**config.mk**
```make
export PLATFORM = asap7
export DESIGN_NAME = mux_nto1_seq_flat
export DESIGN_NICKNAME = d
export VERILOG_FILES = /design/src/rtl/mux_nto1_seq_if.sv /design/src/rtl/mux_nto1_seq.sv /design/src/flat_wrapper.sv
export SDC_FILE = /design/constraint.sdc
export NUM_CORES = 1
export LEC_CHECK = 0
export ABC_AREA = 1
export BUFFER_PORTS_ARGS = -buffer_cell BUFx2_ASAP7_75t_R
export CORE_MARGIN = 1.2
export CORE_UTILIZATION = 55
export CORNER = BC
export DETAILED_ROUTE_END_ITERATION = 8
export PLACE_DENSITY_LB_ADDON = 0.25
export SLEW_MARGIN = 20
export SYNTH_ARGS = -nofsm -noshare
export SYNTH_HDL_FRONTEND = slang
export SYNTH_SLANG_ARGS = --single-unit
export TNS_END_PERCENT = 100
```
**constraint.sdc**
```tcl
# times in ps, capacitances in fF
create_clock -name clk -period 260 [get_ports clk]
set_input_delay 39 -clock clk [delete_from_list [all_inputs] [get_ports clk]]
set_output_delay 39 -clock clk [all_outputs]
set_load 5 [all_outputs]
```
**src/rtl/mux_nto1_seq_if.sv**
```systemverilog
// Bus bundle for mux_nto1_seq: packed channel inputs, request controls and
// the valid/ready output beat with its side-band (channel, error, last, done).
interface mux_nto1_seq_if #(
  parameter int WIDTH = 8,
  parameter int NCH   = 16,
  parameter int SELW  = (NCH > 1) ? $clog2(NCH) : 1
);
  logic [NCH*WIDTH-1:0] din;
  logic [SELW-1:0]      sel;
  logic                 mode;
  logic                 start;
  logic                 busy;
  logic [WIDTH-1:0]     out_data;
  logic [SELW-1:0]      out_ch;
  logic                 out_err;
  logic                 out_last;
  logic                 out_valid;
  logic                 out_ready;
  logic                 done;

  // Requester / consumer side.
  modport master (
    output din, sel, mode, start, out_ready,
    input  busy, out_data, out_ch, out_err, out_last, out_valid, done
  );

  // Multiplexer side.
  modport slave (
    input  din, sel, mode, start, out_ready,
    output busy, out_data, out_ch, out_err, out_last, out_valid, done
  );
endinterface

```
**src/rtl/mux_nto1_seq.sv**
```systemverilog
// Registered N:1 multiplexer with a single-entry valid/ready output register
// and a channel sequencer: manual mode captures one selected channel per
// request, scan mode emits one beat per channel in order 0..NCH-1.
module mux_nto1_seq #(
  parameter int WIDTH = 8,
  parameter int NCH   = 16,
  parameter int SELW  = (NCH > 1) ? $clog2(NCH) : 1
) (
  input  logic         clk,
  input  logic         rst_n,
  mux_nto1_seq_if.slave bus
);

  // Channel table padded to a power of two so any SELW-bit index is legal;
  // padding slots read as zero, which is also the forced data for a bad sel.
  localparam int                NSLOT   = 1 << SELW;
  localparam logic [SELW:0]     NCH_W   = (SELW + 1)'(NCH);
  localparam logic [SELW-1:0]   LAST_CH = SELW'(NCH - 1);
  localparam logic [SELW-1:0]   ONE_PTR = SELW'(1);

  localparam logic [0:0] ST_IDLE = 1'b0;
  localparam logic [0:0] ST_SCAN = 1'b1;

  logic [WIDTH-1:0] ch_data [NSLOT];

  for (genvar gi = 0; gi < NSLOT; gi++) begin : g_slot
    if (gi < NCH) begin : g_live
      assign ch_data[gi] = bus.din[gi*WIDTH +: WIDTH];
    end else begin : g_pad
      assign ch_data[gi] = '0;
    end
  end

  logic [0:0]       state_q, state_d;
  logic [SELW-1:0]  ptr_q, ptr_d;
  logic [WIDTH-1:0] out_data_q, out_data_d;
  logic [SELW-1:0]  out_ch_q, out_ch_d;
  logic             out_err_q, out_err_d;
  logic             out_last_q, out_last_d;
  logic             out_valid_q, out_valid_d;
  logic             done_q, done_d;

  logic load_ok;
  logic busy;
  logic sel_err;

  // The output register may be refilled when empty or drained this cycle.
  assign load_ok = ~out_valid_q | bus.out_ready;
  assign busy    = (state_q == ST_SCAN) | (out_valid_q & ~bus.out_ready);
  assign sel_err = ({1'b0, bus.sel} >= NCH_W);

  // Next-state: sequencer control and output register loading.
  always_comb begin
    state_d     = state_q;
    ptr_d       = ptr_q;
    out_data_d  = out_data_q;
    out_ch_d    = out_ch_q;
    out_err_d   = out_err_q;
    out_last_d  = out_last_q;
    out_valid_d = out_valid_q;
    done_d      = out_valid_q & bus.out_ready & out_last_q;

    // A beat accepted with nothing new behind it empties the register.
    if (load_ok) begin
      out_valid_d = 1'b0;
    end

    if (state_q == ST_SCAN) begin
      if (load_ok) begin
        out_data_d  = ch_data[ptr_q];
        out_ch_d    = ptr_q;
        out_err_d   = 1'b0;
        out_last_d  = (ptr_q == LAST_CH);
        out_valid_d = 1'b1;
        if (ptr_q == LAST_CH) begin
          state_d = ST_IDLE;
          ptr_d   = '0;
        end else begin
          ptr_d = ptr_q + ONE_PTR;
        end
      end
    end else if (bus.start && !busy) begin
      out_valid_d = 1'b1;
      if (!bus.mode) begin
        // Manual capture; an out-of-range select still yields a flagged beat.
        out_data_d = sel_err ? '0 : ch_data[bus.sel];
        out_ch_d   = bus.sel;
        out_err_d  = sel_err;
        out_last_d = 1'b1;
      end else begin
        out_data_d = ch_data[0];
        out_ch_d   = '0;
        out_err_d  = 1'b0;
        out_last_d = (NCH == 1);
        if (NCH > 1) begin
          ptr_d   = ONE_PTR;
          state_d = ST_SCAN;
        end
      end
    end
  end

  // State and output registers with synchronous active-low reset.
  always_ff @(posedge clk) begin
    if (!rst_n) begin
      state_q     <= ST_IDLE;
      ptr_q       <= '0;
      out_data_q  <= '0;
      out_ch_q    <= '0;
      out_err_q   <= 1'b0;
      out_last_q  <= 1'b0;
      out_valid_q <= 1'b0;
      done_q      <= 1'b0;
    end else begin
      state_q     <= state_d;
      ptr_q       <= ptr_d;
      out_data_q  <= out_data_d;
      out_ch_q    <= out_ch_d;
      out_err_q   <= out_err_d;
      out_last_q  <= out_last_d;
      out_valid_q <= out_valid_d;
      done_q      <= done_d;
    end
  end

  assign bus.busy      = busy;
  assign bus.out_data  = out_data_q;
  assign bus.out_ch    = out_ch_q;
  assign bus.out_err   = out_err_q;
  assign bus.out_last  = out_last_q;
  assign bus.out_valid = out_valid_q;
  assign bus.done      = done_q;

endmodule

```
**src/flat_wrapper.sv**
```systemverilog
// flat-port wrapper written by rule: the top's interface ports become plain ports
module mux_nto1_seq_flat 
#(
  parameter int WIDTH = 8,
  parameter int NCH   = 16,
  parameter int SELW  = (NCH > 1) ? $clog2(NCH) : 1
)
  (clk, rst_n, bus_din, bus_sel, bus_mode, bus_start, bus_out_ready, bus_busy, bus_out_data, bus_out_ch, bus_out_err, bus_out_last, bus_out_valid, bus_done);
  mux_nto1_seq_if #(.WIDTH(WIDTH), .NCH(NCH), .SELW(SELW)) bus_i ();
  input  logic clk;
  input  logic rst_n;
  input wire logic [$bits(bus_i.din)-1:0] bus_din;
  input wire logic [$bits(bus_i.sel)-1:0] bus_sel;
  input wire logic [$bits(bus_i.mode)-1:0] bus_mode;
  input wire logic [$bits(bus_i.start)-1:0] bus_start;
  input wire logic [$bits(bus_i.out_ready)-1:0] bus_out_ready;
  output wire logic [$bits(bus_i.busy)-1:0] bus_busy;
  output wire logic [$bits(bus_i.out_data)-1:0] bus_out_data;
  output wire logic [$bits(bus_i.out_ch)-1:0] bus_out_ch;
  output wire logic [$bits(bus_i.out_err)-1:0] bus_out_err;
  output wire logic [$bits(bus_i.out_last)-1:0] bus_out_last;
  output wire logic [$bits(bus_i.out_valid)-1:0] bus_out_valid;
  output wire logic [$bits(bus_i.done)-1:0] bus_done;
  assign bus_i.din = bus_din;
  assign bus_i.sel = bus_sel;
  assign bus_i.mode = bus_mode;
  assign bus_i.start = bus_start;
  assign bus_i.out_ready = bus_out_ready;
  assign bus_busy = bus_i.busy;
  assign bus_out_data = bus_i.out_data;
  assign bus_out_ch = bus_i.out_ch;
  assign bus_out_err = bus_i.out_err;
  assign bus_out_last = bus_i.out_last;
  assign bus_out_valid = bus_i.out_valid;
  assign bus_done = bus_i.done;
  mux_nto1_seq #(.WIDTH(WIDTH), .NCH(NCH), .SELW(SELW)) u_core (.clk(clk), .rst_n(rst_n), .bus(bus_i));
endmodule
```
# Word-level counts from Yosys, hierarchy flattened
# Index checks and enable logic that the tools add are counted.
dict set report op_classes {
  n_eq_ne 2
  order_cmp 2
  reduce_logical 6
  n_bitwise 9
  mux 35
  add_sub_neg 1
}
# cell count
set ops {}
lappend ops {{$bmux W8 S4} 2}
lappend ops {{$mux W8} 8}
lappend ops {{$mux W4} 9}
lappend ops {{$mux W1} 16}
lappend ops {{$ge A5 B5 Y1 const B} 2}
lappend ops {{$not A4 Y5} 2}
lappend ops {{$add A4 B1 Y4 const B} 1}
lappend ops {{$eq A4 B4 Y1 const B} 1}
lappend ops {{$reduce_bool A2 Y1} 2}
lappend ops {{$and A1 B1 Y1} 3}
lappend ops {{$reduce_and A3 Y1} 1}
lappend ops {{$ne A2 B2 Y1 const B} 1}
lappend ops {{$not A1 Y1} 2}
lappend ops {{$or A1 B1 Y1} 2}
lappend ops {{$reduce_and A2 Y1} 1}
lappend ops {{$logic_and A1 B1 Y1} 1}
lappend ops {{$logic_not A1 Y1} 1}
dict set report word_totals {
  out_inout_bits 17
  input_bits 137
  reg_bits 21
  elab_cells 63
}

# Logic depth before layout (Yosys ltp)
# Gate-level depths: netlist of the first run.
dict set report depth {
  depth_word 7
  ltp_mapped 9
  mapped_depth_nobuf 8
}

# Worst setup path before layout of the first run
# No wires, ideal clock.
dict set report synth_path {
  kind {flip-flop to flip-flop}
  from {register u_core.ptr_q[0]}
  to {register u_core.out_data_q[0], in the netlist u_core.bus.out_data[0]}
  arrival_ps 164.2
  path_slack_ps 80.4
  synth_period_minus_slack_ps 179.6
  t_required_ps 244.6
  stages_incl_launch_ff 9
  setup_ps 15.4
  cell_sequence {DFFHQNx1 INVx3 BUFx3 OA21x2 OA21x2 OAI21x1 OAI21x1 NOR2x1 AOI21x1}
}
dict set report synth_via {
  elab_chain_len 6
}
# item line
set synth_rtl {}
lappend synth_rtl {{start: declaration} mux_nto1_seq.sv:35} ;# logic [SELW-1:0] ptr_q, ptr_d;
lappend synth_rtl {{start signal: assignment} mux_nto1_seq.sv:116} ;# ptr_q <= ptr_d;
lappend synth_rtl {{$not A4 Y5 (not written as such)} mux_nto1_seq.sv:70} ;# out_data_d = ch_data[ptr_q];
lappend synth_rtl {{$bmux W8 S4} mux_nto1_seq.sv:70}
lappend synth_rtl {{$mux W8 (not written as such) (2 in series)} mux_nto1_seq.sv:70}
lappend synth_rtl {{$mux W8} mux_nto1_seq.sv:69} ;# if (load_ok) begin
lappend synth_rtl {{$mux W8} mux_nto1_seq.sv:68} ;# if (state_q == ST_SCAN) begin
lappend synth_rtl {{end signal: assignment} mux_nto1_seq.sv:117} ;# out_data_q <= out_data_d;
lappend synth_rtl {{end: declaration} mux_nto1_seq.sv:36} ;# logic [WIDTH-1:0] out_data_q, out_data_d;
# Every way passes these cells. The select of a mux whose other input is x is not followed.
# A chain may end at the register's enable or synchronous reset.

# Worst setup path after layout of the first run
dict set report layout_path {
  from {register u_core.ptr_q[1]}
  to {register u_core.out_data_q[7], in the netlist u_core.bus.out_data[7]}
}
# Same word-level chain as after synthesis.

==> results.json, run 1 <==
{
  "clock_latency_ps": 41,
  "yosysSeqAreaShare_pct": 8.66,
  "cts_buffer_depth": 2,
  "r2r_start": "u_core.ptr_q[1]$_SDFFE_PN0P_",
  "routed_wl_mm": 1.90,
  "dr.pass1.iters": 4,
  "hold_ws_ps": 8.93,
  "drtIter0Drc": 148,
  "drc_errors": 0,
  "syn_area_sq_um": 67.3,
  "cpMostUsedCell": "AOI21x1",
  "drv_slew": 0,
  "die_w_um": 13.5,
  "ys_seq_elements": 20,
  "path_depth": 9,
  "ctsHoldBuffers": 0,
  "instances_no_fill": 841,
  "cp_slowest_cell": "DFFHQNx1",
  "worst_pin_slew_ps": 140,
  "syn_nets": 778,
  "p_leak_nw": 43.0,
  "cts_buffers": 3,
  "hold_viol": 0,
  "core_area_sq_um": 119,
  "end_kind": "register",
  "cts_tree": "done",
  "grt_pass1_wl_mm": 2.94,
  "gp_congestion": 0.608,
  "fin_area_sq_um": 78.5,
  "drive_gt1_share_pct": 39.7,
  "regArea_sq_um": 5.85,
  "cp.required_ps": 294,
  "cp_cell_sequence": "INVx4 -> BUFx3 -> AOI21x1 -> NAND2x1 -> AOI21x1 -> OAI21x1 -> NAND2x1 -> AOI21x1 -> AOI21x1",
  "synth_largest_area_cell": "OAI21x1",
  "finalCriticalPeriod_ps": 218,
  "cp-start-kind": "register",
  "fin_nets": 899,
  "synthTopCellsByCount": "OAI21x1, INVx1, OA21x2",
  "crit_type": "register to register",
  "r2r_setup_slack_ps": 42,
  "synth.area.top_cells": "OAI21x1, AOI21x1, OA21x2",
  "grt_pass1_vias": 6178,
  "path_clk_slew_ps": 19,
  "rows": 40,
  "syn_avg_cell_area_sq_um": 0.105,
  "via_per_inst": 7.51,
  "h-tree-depth": 1,
  "worst_r2r_path_depth": 9,
  "syn_to_final_growth_pct": 16.5,
  "dp_cells": 837,
  "multiInputGateArea_sq_um": 52.7,
  "slew_headroom_pct": 56.2,
  "ir_worst_vdd_uv": 6220,
  "setup-tns-final_ps": 0,
  "period_share_pct": 83.9,
  "antenna_left": 0,
  "place_hpwl_mm": 1.52,
  "cp_top_family": "flip-flops",
  "status": "completed",
  "critPathMaxStageDelay_ps": 70,
  "die_area_sq_um": 181,
  "ys_async_sr_fraction_pct": 0,
  "max_freq_ghz": 4.59,
  "cts_root_buffer": "BUFx4",
  "cts_sinks": 20,
  "setup_viol": 0,
  "antenna-diode-count": 0,
  "r2r_end": "u_core.bus.out_data[7]$_SDFFE_PN0P_",
  "arrival_ps": 252,
  "fillers": 687,
  "synthMostInstantiatedCell": "OAI21x1",
  "postCtsSetupBuffers": 0,
  "min_path_type": "primary input to register",
  "wl_per_cell_um": 2.26,
  "die_h_um": 13.5,
  "grt_remaining_overflow": 0,
  "drv_cap": 0,
  "crit_buf_inv": 2,
  "grt_usage_pct": 12.5,
  "top_level_ports": 154,
  "grt_setup_unrepaired": "no",
  "p_per_area_mw_per_mm2": 8960,
  "placed_area_sq_um": 78.1,
  "yosysWarnings": 1,
  "cp-endpoint": "u_core.bus.out_data[7]$_SDFFE_PN0P_",
  "crit_path_start": "u_core.ptr_q[1]$_SDFFE_PN0P_",
  "skew_ps": 2.09,
  "vias": 6318,
  "yosysTopAreaCellShare_pct": 21.1,
  "grt_max_degree": 98,
  "io_buffers": 152,
  "start_util_pct": 56.6,
  "syn-instance-count": 641,
  "cp_max_fo": 19,
  "synth_ff_type": "DFFHQNx1",
  "post_cts_resized": 0,
  "synth.distinct_cells": 28
}
==> cell families (layout without fill, tap and decap cells) <==
group	Yosys count	count (layout)	synth area share [%]
AO/OA/AOI/OAI	331	331	57.7
other	1	1	0.0649
AND/OR/NAND/NOR	148	148	20.6
flip-flops	20	20	8.66
buffers and inverters	141	261	13.0
==> per-stage QoR <==
stage | worst slack (ps) | power (mW) | util (%)
2_1_floorplan | 80.4 | 0.534 | -
6_report | 42.0 | 0.703 | 65.9
3_5_place_dp | 44.1 | 0.630 | 65.6
3_3_place_gp | 46.8 | 0.625 | 65.6
5_1_grt | 35.7 | 0.724 | 65.9
4_1_cts | 47.0 | 0.699 | 65.9
==> metal layers <==
| layer | vias to the layer above | track usage, % | wire, um |
|---|---|---|---|
| M2 | 3250 | 28.0 | 638 |
| M4 | 116 | 3.87 | 276 |
| M5 | 4 | 4.14 | 117 |
| M3 | 547 | 24.6 | 865 |
| M6 | 2 | 0 | 0 |
| M1 | 2399 | - | - |
| M7 | - | 0 | 0 |
==> sequential cells by signal, indices dropped and copies added, names as in the netlist <==
register              flops
u_core.bus.done           1
u_core.bus.out_ch         4
u_core.bus.out_data       8
u_core.bus.out_last       1
u_core.bus.out_valid      1
u_core.ptr_q              4
u_core.state_q            1
==> area by class of cell <==
type                            instances  area share [%]
Clock buffer                            3           0.390
Clock inverter                          1          0.0929
Inverter                               88            5.15
Multi-Input combinational cell        479            67.2
Sequential cell                        20            7.45
Tap cell                               80            2.97
Tie cell                                1          0.0558
Timing Repair Buffer                  169            16.7
==> worst min path at each step <==
stage | depth (start not counted) | end | startpoint
after floorplan | 1 | u_core.bus.done$_SDFF_PN0_ | bus_out_ready
after global placement | 2 | u_core.bus.out_data[0]$_SDFFE_PN0P_ | u_core.bus.out_data[0]$_SDFFE_PN0P_
after detailed placement | 2 | u_core.bus.out_data[3]$_SDFFE_PN0P_ | u_core.bus.out_data[3]$_SDFFE_PN0P_
after CTS | 2 | u_core.bus.done$_SDFF_PN0_ | bus_out_ready
after global routing | 2 | u_core.bus.done$_SDFF_PN0_ | bus_out_ready
final | 2 | u_core.bus.done$_SDFF_PN0_ | bus_out_ready
==> layout by cell type, fill, tap and decap left out <==
cell type and instances:
BUFx2 152, OAI21x1 122, INVx1 80, OA21x2 71, NOR2x1 68, AOI21x1 68
AND2x2 38, AOI211x1 34, AO21x1 30, NAND2x1 23, DFFHQNx1 19, BUFx3 13
NOR2x2 5, NOR3x1 5, INVx3 4, INVx2 4, OAI22x1 4, AND3x1 3
BUFx4 3, BUFx6f 3, NAND2x2 2, OR2x2 2, AO22x1 2, AND3x4 1
INVx4 1, AND2x4 1, TIELOx1 1, BUFx24 1, DFFHQNx2 1
==> worst register-to-register path: cells and delay by family (launching register included) <==
| family | cells | stage delay (ps) |
|---|---|---|
| simple gates | 2 | 22 |
| flops | 1 | 70 |
| compound gates | 5 | 63 |
| buf+inv | 2 | 57 |
==> power breakdown <==
| part | leakage [nW] | total (mW) | switching, mW | internal, mW |
|---|---|---|---|---|
| Clock | 0.277 | 0.0734 | 0.0435 | 0.0300 |
| Sequential | 3.26 | 0.147 | 0.0131 | 0.134 |
| Combinational | 39.4 | 0.482 | 0.282 | 0.200 |
(Power assumes the default switching activity.)
==> run 2, diff against run 1 <==
--- a/config.mk
+++ b/config.mk
@@ -8,7 +8,7 @@
 export ABC_AREA = 1
 export BUFFER_PORTS_ARGS = -buffer_cell BUFx2_ASAP7_75t_R
 export CORE_MARGIN = 1.2
-export CORE_UTILIZATION = 55
+export CORE_UTILIZATION = 49
 export CORNER = BC
 export DETAILED_ROUTE_END_ITERATION = 8
 export PLACE_DENSITY_LB_ADDON = 0.25
==> constraint.sdc (replaced) <==
# times in ps, capacitances in fF
create_clock -name clk -period 199 [get_ports clk]
set_input_delay 29.85 -clock clk [delete_from_list [all_inputs] [get_ports clk]]
set_output_delay 29.85 -clock clk [all_outputs]
set_load 5 [all_outputs]
==> results.json, run 2 (synthesis results as in run 1) <==
{
  "ir_worst_vdd_uv": 4560,
  "path_clk_slew_ps": 19,
  "top_layer_used": "M5",
  "fillers": 769,
  "slew_headroom_pct": 70.6,
  "r2r_start": "u_core.ptr_q[1]$_SDFFE_PN0P_",
  "largest_reg_flops": 8,
  "antenna_left": 0,
  "m4_length_um": 263,
  "cts_tree": "done",
  "clock_latency_ps": 40,
  "wl_m2_um": 685,
  "drc_errors": 0,
  "multiInputGateArea_sq_um": 52.7,
  "dr.pass1.iters": 4,
  "arrival_ps": 222,
  "r2r_end": "u_core.bus.out_data[1]$_SDFFE_PN0P_",
  "crit_type": "register to register",
  "finalCriticalPeriod_ps": 189,
  "p_leak_nw": 45.4,
  "p_per_area_mw_per_mm2": 11600,
  "grt_usage_pct": 11.8,
  "drtIter0Drc": 111,
  "postCtsSetupBuffers": 0,
  "routed_wl_mm": 1.94,
  "fin_area_sq_um": 80.8,
  "max_freq_ghz": 5.29,
  "regArea_sq_um": 5.85,
  "rows": 42,
  "grt_pass1_vias": 6084,
  "skew_ps": 1.82,
  "cts_sinks": 20,
  "cts_buffer_depth": 2,
  "layout_commonest_cell": "BUFx2",
  "status": "completed",
  "hold_viol": 0,
  "die_h_um": 14.1,
  "period_share_pct": 95.0,
  "power_mw": 0.935,
  "cts_root_buffer": "BUFx4",
  "drv_slew": 0,
  "m3_length_um": 857,
  "end_kind": "register",
  "io_buffers": 152,
  "gp_congestion": 0.604,
  "post_cts_resized": 0,
  "die_w_um": 14.1,
  "grt_max_degree": 45,
  "vias": 6347,
  "cp_max_fo": 17,
  "cp.required_ps": 232,
  "placed_area_sq_um": 80.4,
  "via_per_inst": 7.34,
  "hold_depth": 2,
  "grt_remaining_overflow": 0,
  "top_level_ports": 154,
  "layout_common_cells": "BUFx2, OAI21x1, INVx1, OA21x2",
  "min_path_type": "primary input to register",
  "wl_per_cell_um": 2.24,
  "grt_pass1_wl_mm": 3.02,
  "h-tree-depth": 1,
  "worst_pin_slew_ps": 94.2,
  "cp-start-kind": "register",
  "min_to": "u_core.bus.done$_SDFF_PN0_",
  "setup_viol": 0,
  "r2r_setup_slack_ps": 10,
  "grt_setup_unrepaired": "no",
  "setup-tns-final_ps": 0,
  "place_hpwl_mm": 1.61,
  "min_from": "bus_out_ready",
  "ctsHoldBuffers": 0,
  "die_area_sq_um": 199,
  "drv_cap": 0,
  "drive_gt1_share_pct": 41.2,
  "core_area_sq_um": 132,
  "fin_nets": 919,
  "antenna-diode-count": 0,
  "worst_r2r_path_depth": 7,
  "start_util_pct": 50.9,
  "cts_buffers": 3,
  "syn_to_final_growth_pct": 20.0
}
-- run 2: worst max-delay path: stages, from the launching register on --
cell and delay (ps):
DFFHQNx1 53, BUFx3 29, NOR2x2 32, AND2x2 22, NOR3x1 13, OAI21x1 14, OAI21x1 9, AOI21x1 9
-- run 2: how the worst max path moves through the flow --
stage                                      start                                   to  slack (ps)  depth (start not counted)
floorplan           u_core.ptr_q[0]$_SDFFE_PN0P_  u_core.bus.out_data[0]$_SDFFE_PN0P_          19                          8
global placement    u_core.ptr_q[1]$_SDFFE_PN0P_  u_core.bus.out_data[5]$_SDFFE_PN0P_          13                          8
detailed placement  u_core.ptr_q[1]$_SDFFE_PN0P_  u_core.bus.out_data[1]$_SDFFE_PN0P_           9                          7
CTS                 u_core.ptr_q[1]$_SDFFE_PN0P_  u_core.bus.out_data[6]$_SDFFE_PN0P_          12                          7
global route        u_core.ptr_q[1]$_SDFFE_PN0P_  u_core.bus.out_data[5]$_SDFFE_PN0P_           4                          8
finish              u_core.ptr_q[1]$_SDFFE_PN0P_  u_core.bus.out_data[1]$_SDFFE_PN0P_          10                          7
-- run 2: power breakdown --
part           internal, mW  switching, mW
combinational         0.277          0.376
clock                0.0391         0.0543
sequential            0.176         0.0129
total                 0.491          0.443
-- run 2: final cells by class --
class	count	area share, %
Tie cell	1	0.0541
Clock inverter	1	0.0902
Tap cell	84	3.03
Clock buffer	3	0.379
Multi-Input combinational cell	479	65.3
Inverter	88	5.00
Timing Repair Buffer	189	18.9
Sequential cell	20	7.24
-- run 2: per-layer routing --
| metal | global-route usage (%) | vias up |
|---|---|---|
| M1 | - | 2439 |
| M2 | 27.9 | 3275 |
| M3 | 22.2 | 526 |
| M4 | 3.35 | 107 |
| M5 | 3.98 | 0 |
| M6 | 0 | 0 |
| M7 | 0 | - |
-- run 2: per-stage QoR --
step,worst slack (ps),util [%],hold slack [ps],std cells
final,9.88,61.1,0.924,865
after global placement,12.6,60.8,44.6,861
after global routing,3.71,61.1,1.24,865
after detailed placement,8.58,60.8,45.4,861
after CTS,12.4,61.1,1.27,865
after floorplan,19.4,-,30.4,641
==> run 3, diff against run 2 <==
--- a/config.mk
+++ b/config.mk
@@ -7,11 +7,15 @@
 export LEC_CHECK = 0
 export ABC_AREA = 1
 export BUFFER_PORTS_ARGS = -buffer_cell BUFx2_ASAP7_75t_R
+export CELL_PAD_IN_SITES_DETAIL_PLACEMENT = 0
+export CELL_PAD_IN_SITES_GLOBAL_PLACEMENT = 1
 export CORE_MARGIN = 1.2
-export CORE_UTILIZATION = 49
+export CORE_UTILIZATION = 36
 export CORNER = BC
 export DETAILED_ROUTE_END_ITERATION = 8
 export PLACE_DENSITY_LB_ADDON = 0.25
+export SETUP_SLACK_MARGIN = 30.0
+export SKIP_CTS_REPAIR_TIMING = 1
 export SLEW_MARGIN = 20
 export SYNTH_ARGS = -nofsm -noshare
 export SYNTH_HDL_FRONTEND = slang
==> results.json, run 3 (synthesis results as in run 1) <==
{
  "status": "completed",
  "worst_pin_slew_ps": 81.4,
  "r2r_setup_slack_ps": 21,
  "wl_m2_um": 866,
  "grt_usage_pct": 9.74,
  "layout_commonest_cell": "BUFx2",
  "largest_reg_flops": 8,
  "syn_to_final_growth_pct": 24.0,
  "dp_cells": 879,
  "r2r_start": "u_core.ptr_q[0]$_SDFFE_PN0P_",
  "cp-start-kind": "register",
  "wl_per_cell_um": 2.37,
  "intPower_mw": 0.528,
  "instances_no_fill": 897,
  "max_freq_ghz": 5.60,
  "min_path_type": "primary input to register",
  "m3_length_um": 959,
  "p_leak_nw": 48.3,
  "rows": 50,
  "p_switching_mw": 0.455,
  "vias": 6315,
  "p_seq_share_pct": 19.4,
  "grt_pass1_vias": 6222,
  "m4_length_um": 198,
  "cts_buffers": 3,
  "clock_latency_ps": 40,
  "via_per_inst": 7.04,
  "top_level_ports": 154,
  "hold_viol": 0,
  "p_per_area_mw_per_mm2": 11800,
  "worst_r2r_path_depth": 8,
  "end_kind": "register",
  "drc_errors": 0,
  "r2r_end": "u_core.bus.out_data[1]$_SDFFE_PN0P_",
  "clockPowerShare_pct": 10.4,
  "die_area_sq_um": 258,
  "drv_cap": 0,
  "min_to": "u_core.bus.done$_SDFF_PN0_",
  "cp.required_ps": 240,
  "die_h_um": 16.1,
  "core_area_sq_um": 184,
  "path_clk_slew_ps": 18,
  "cts_tree": "done",
  "setup-tns-final_ps": 0,
  "start_util_pct": 36.7,
  "place_hpwl_mm": 1.75,
  "ir_worst_vdd_uv": 3600,
  "cts_buffer_depth": 2,
  "h-tree-depth": 1,
  "io_buffers": 152,
  "hold_depth": 2,
  "grt_setup_unrepaired": "yes",
  "cts_root_buffer": "BUFx4",
  "antenna_left": 0,
  "crit_type": "register to register",
  "swShare_pct": 46.3,
  "period_share_pct": 89.7,
  "dr.pass1.iters": 4,
  "gp_congestion": 0.586,
  "grt_remaining_overflow": 0,
  "min_from": "bus_out_ready",
  "fin_nets": 935,
  "die_w_um": 16.1,
  "drv_slew": 0,
  "arrival_ps": 220,
  "finalCriticalPeriod_ps": 178,
  "slew_headroom_pct": 74.6,
  "p_comb_share_pct": 70.1,
  "top_layer_used": "M5",
  "setup_viol": 0,
  "drtIter0Drc": 53,
  "grt_max_degree": 37,
  "drive_gt1_share_pct": 42.8,
  "cp_max_fo": 10,
  "routed_wl_mm": 2.13,
  "antenna-diode-count": 0,
  "cts_sinks": 20,
  "skew_ps": 1.67,
  "grt_pass1_wl_mm": 3.26,
  "layout_common_cells": "BUFx2, OAI21x1, INVx1, OA21x2, AOI21x1",
  "hold_ws_ps": 3.12
}
==> run 3: power groups by stage <==
stage / logic (mW) / clock network (mW) / registers [mW]
2_1_floorplan: 0.514 / 0 / 0.190
3_5_place_dp: 0.660 / 0 / 0.194
3_3_place_gp: 0.657 / 0 / 0.194
4_1_cts: 0.662 / 0.101 / 0.189
6_report: 0.689 / 0.102 / 0.191
5_1_grt: 0.718 / 0.106 / 0.192
==> run 3: how the worst max path moves through the flow <==
stage / slack (ps) / from / endpoint
floorplan: 29 / u_core.ptr_q[0]$_SDFFE_PN0P_ / u_core.bus.out_data[6]$_SDFFE_PN0P_
global placement: 13 / u_core.ptr_q[0]$_SDFFE_PN0P_ / u_core.bus.out_data[7]$_SDFFE_PN0P_
detailed placement: 9 / u_core.ptr_q[1]$_SDFFE_PN0P_ / u_core.bus.out_data[5]$_SDFFE_PN0P_
CTS: 14 / u_core.ptr_q[1]$_SDFFE_PN0P_ / u_core.bus.out_data[5]$_SDFFE_PN0P_
global route: 17 / u_core.ptr_q[0]$_SDFFE_PN0P_ / u_core.bus.out_data[7]$_SDFFE_PN0P_
finish: 21 / u_core.ptr_q[0]$_SDFFE_PN0P_ / u_core.bus.out_data[1]$_SDFFE_PN0P_
==> run 3: metal layers <==
layer	vias up	track usage, %
M1	2471	-
M2	3338	23.6
M3	413	18.7
M4	93	2.13
M5	0	2.61
M6	0	0
M7	-	0
==> run 3: through the flow <==
stage	setup WS (ps)	area (sq um)	util [%]	power (mW)
6_report	20.6	83.5	45.5	0.983
5_1_grt	17.4	83.5	45.5	1.02
4_1_cts	13.8	81.5	44.3	0.952
3_5_place_dp	9.13	81.1	44.1	0.855
3_3_place_gp	12.5	81.1	44.1	0.851
2_1_floorplan	29.1	67.7	-	0.704
==> run 3: final cells by class <==
type / instances / area (sq um)
Clock buffer: 4 / 0.423
Fill cell: 1065 / 100
Multi-Input combinational cell: 479 / 52.8
Timing Repair Buffer: 205 / 17.4
Tie cell: 1 / 0.0437
Inverter: 88 / 4.08
Tap cell: 100 / 2.92
Sequential cell: 20 / 5.88
==> run 3: worst max-delay path, stage by stage, from the launching register on <==
cell	delay (ps)
DFFHQNx2	55
BUFx12f	21
BUFx6f	19
AND2x2	17
OA21x2	17
OAI21x1	11
AOI21x1	13
OAI21x1	12
AOI21x1	8
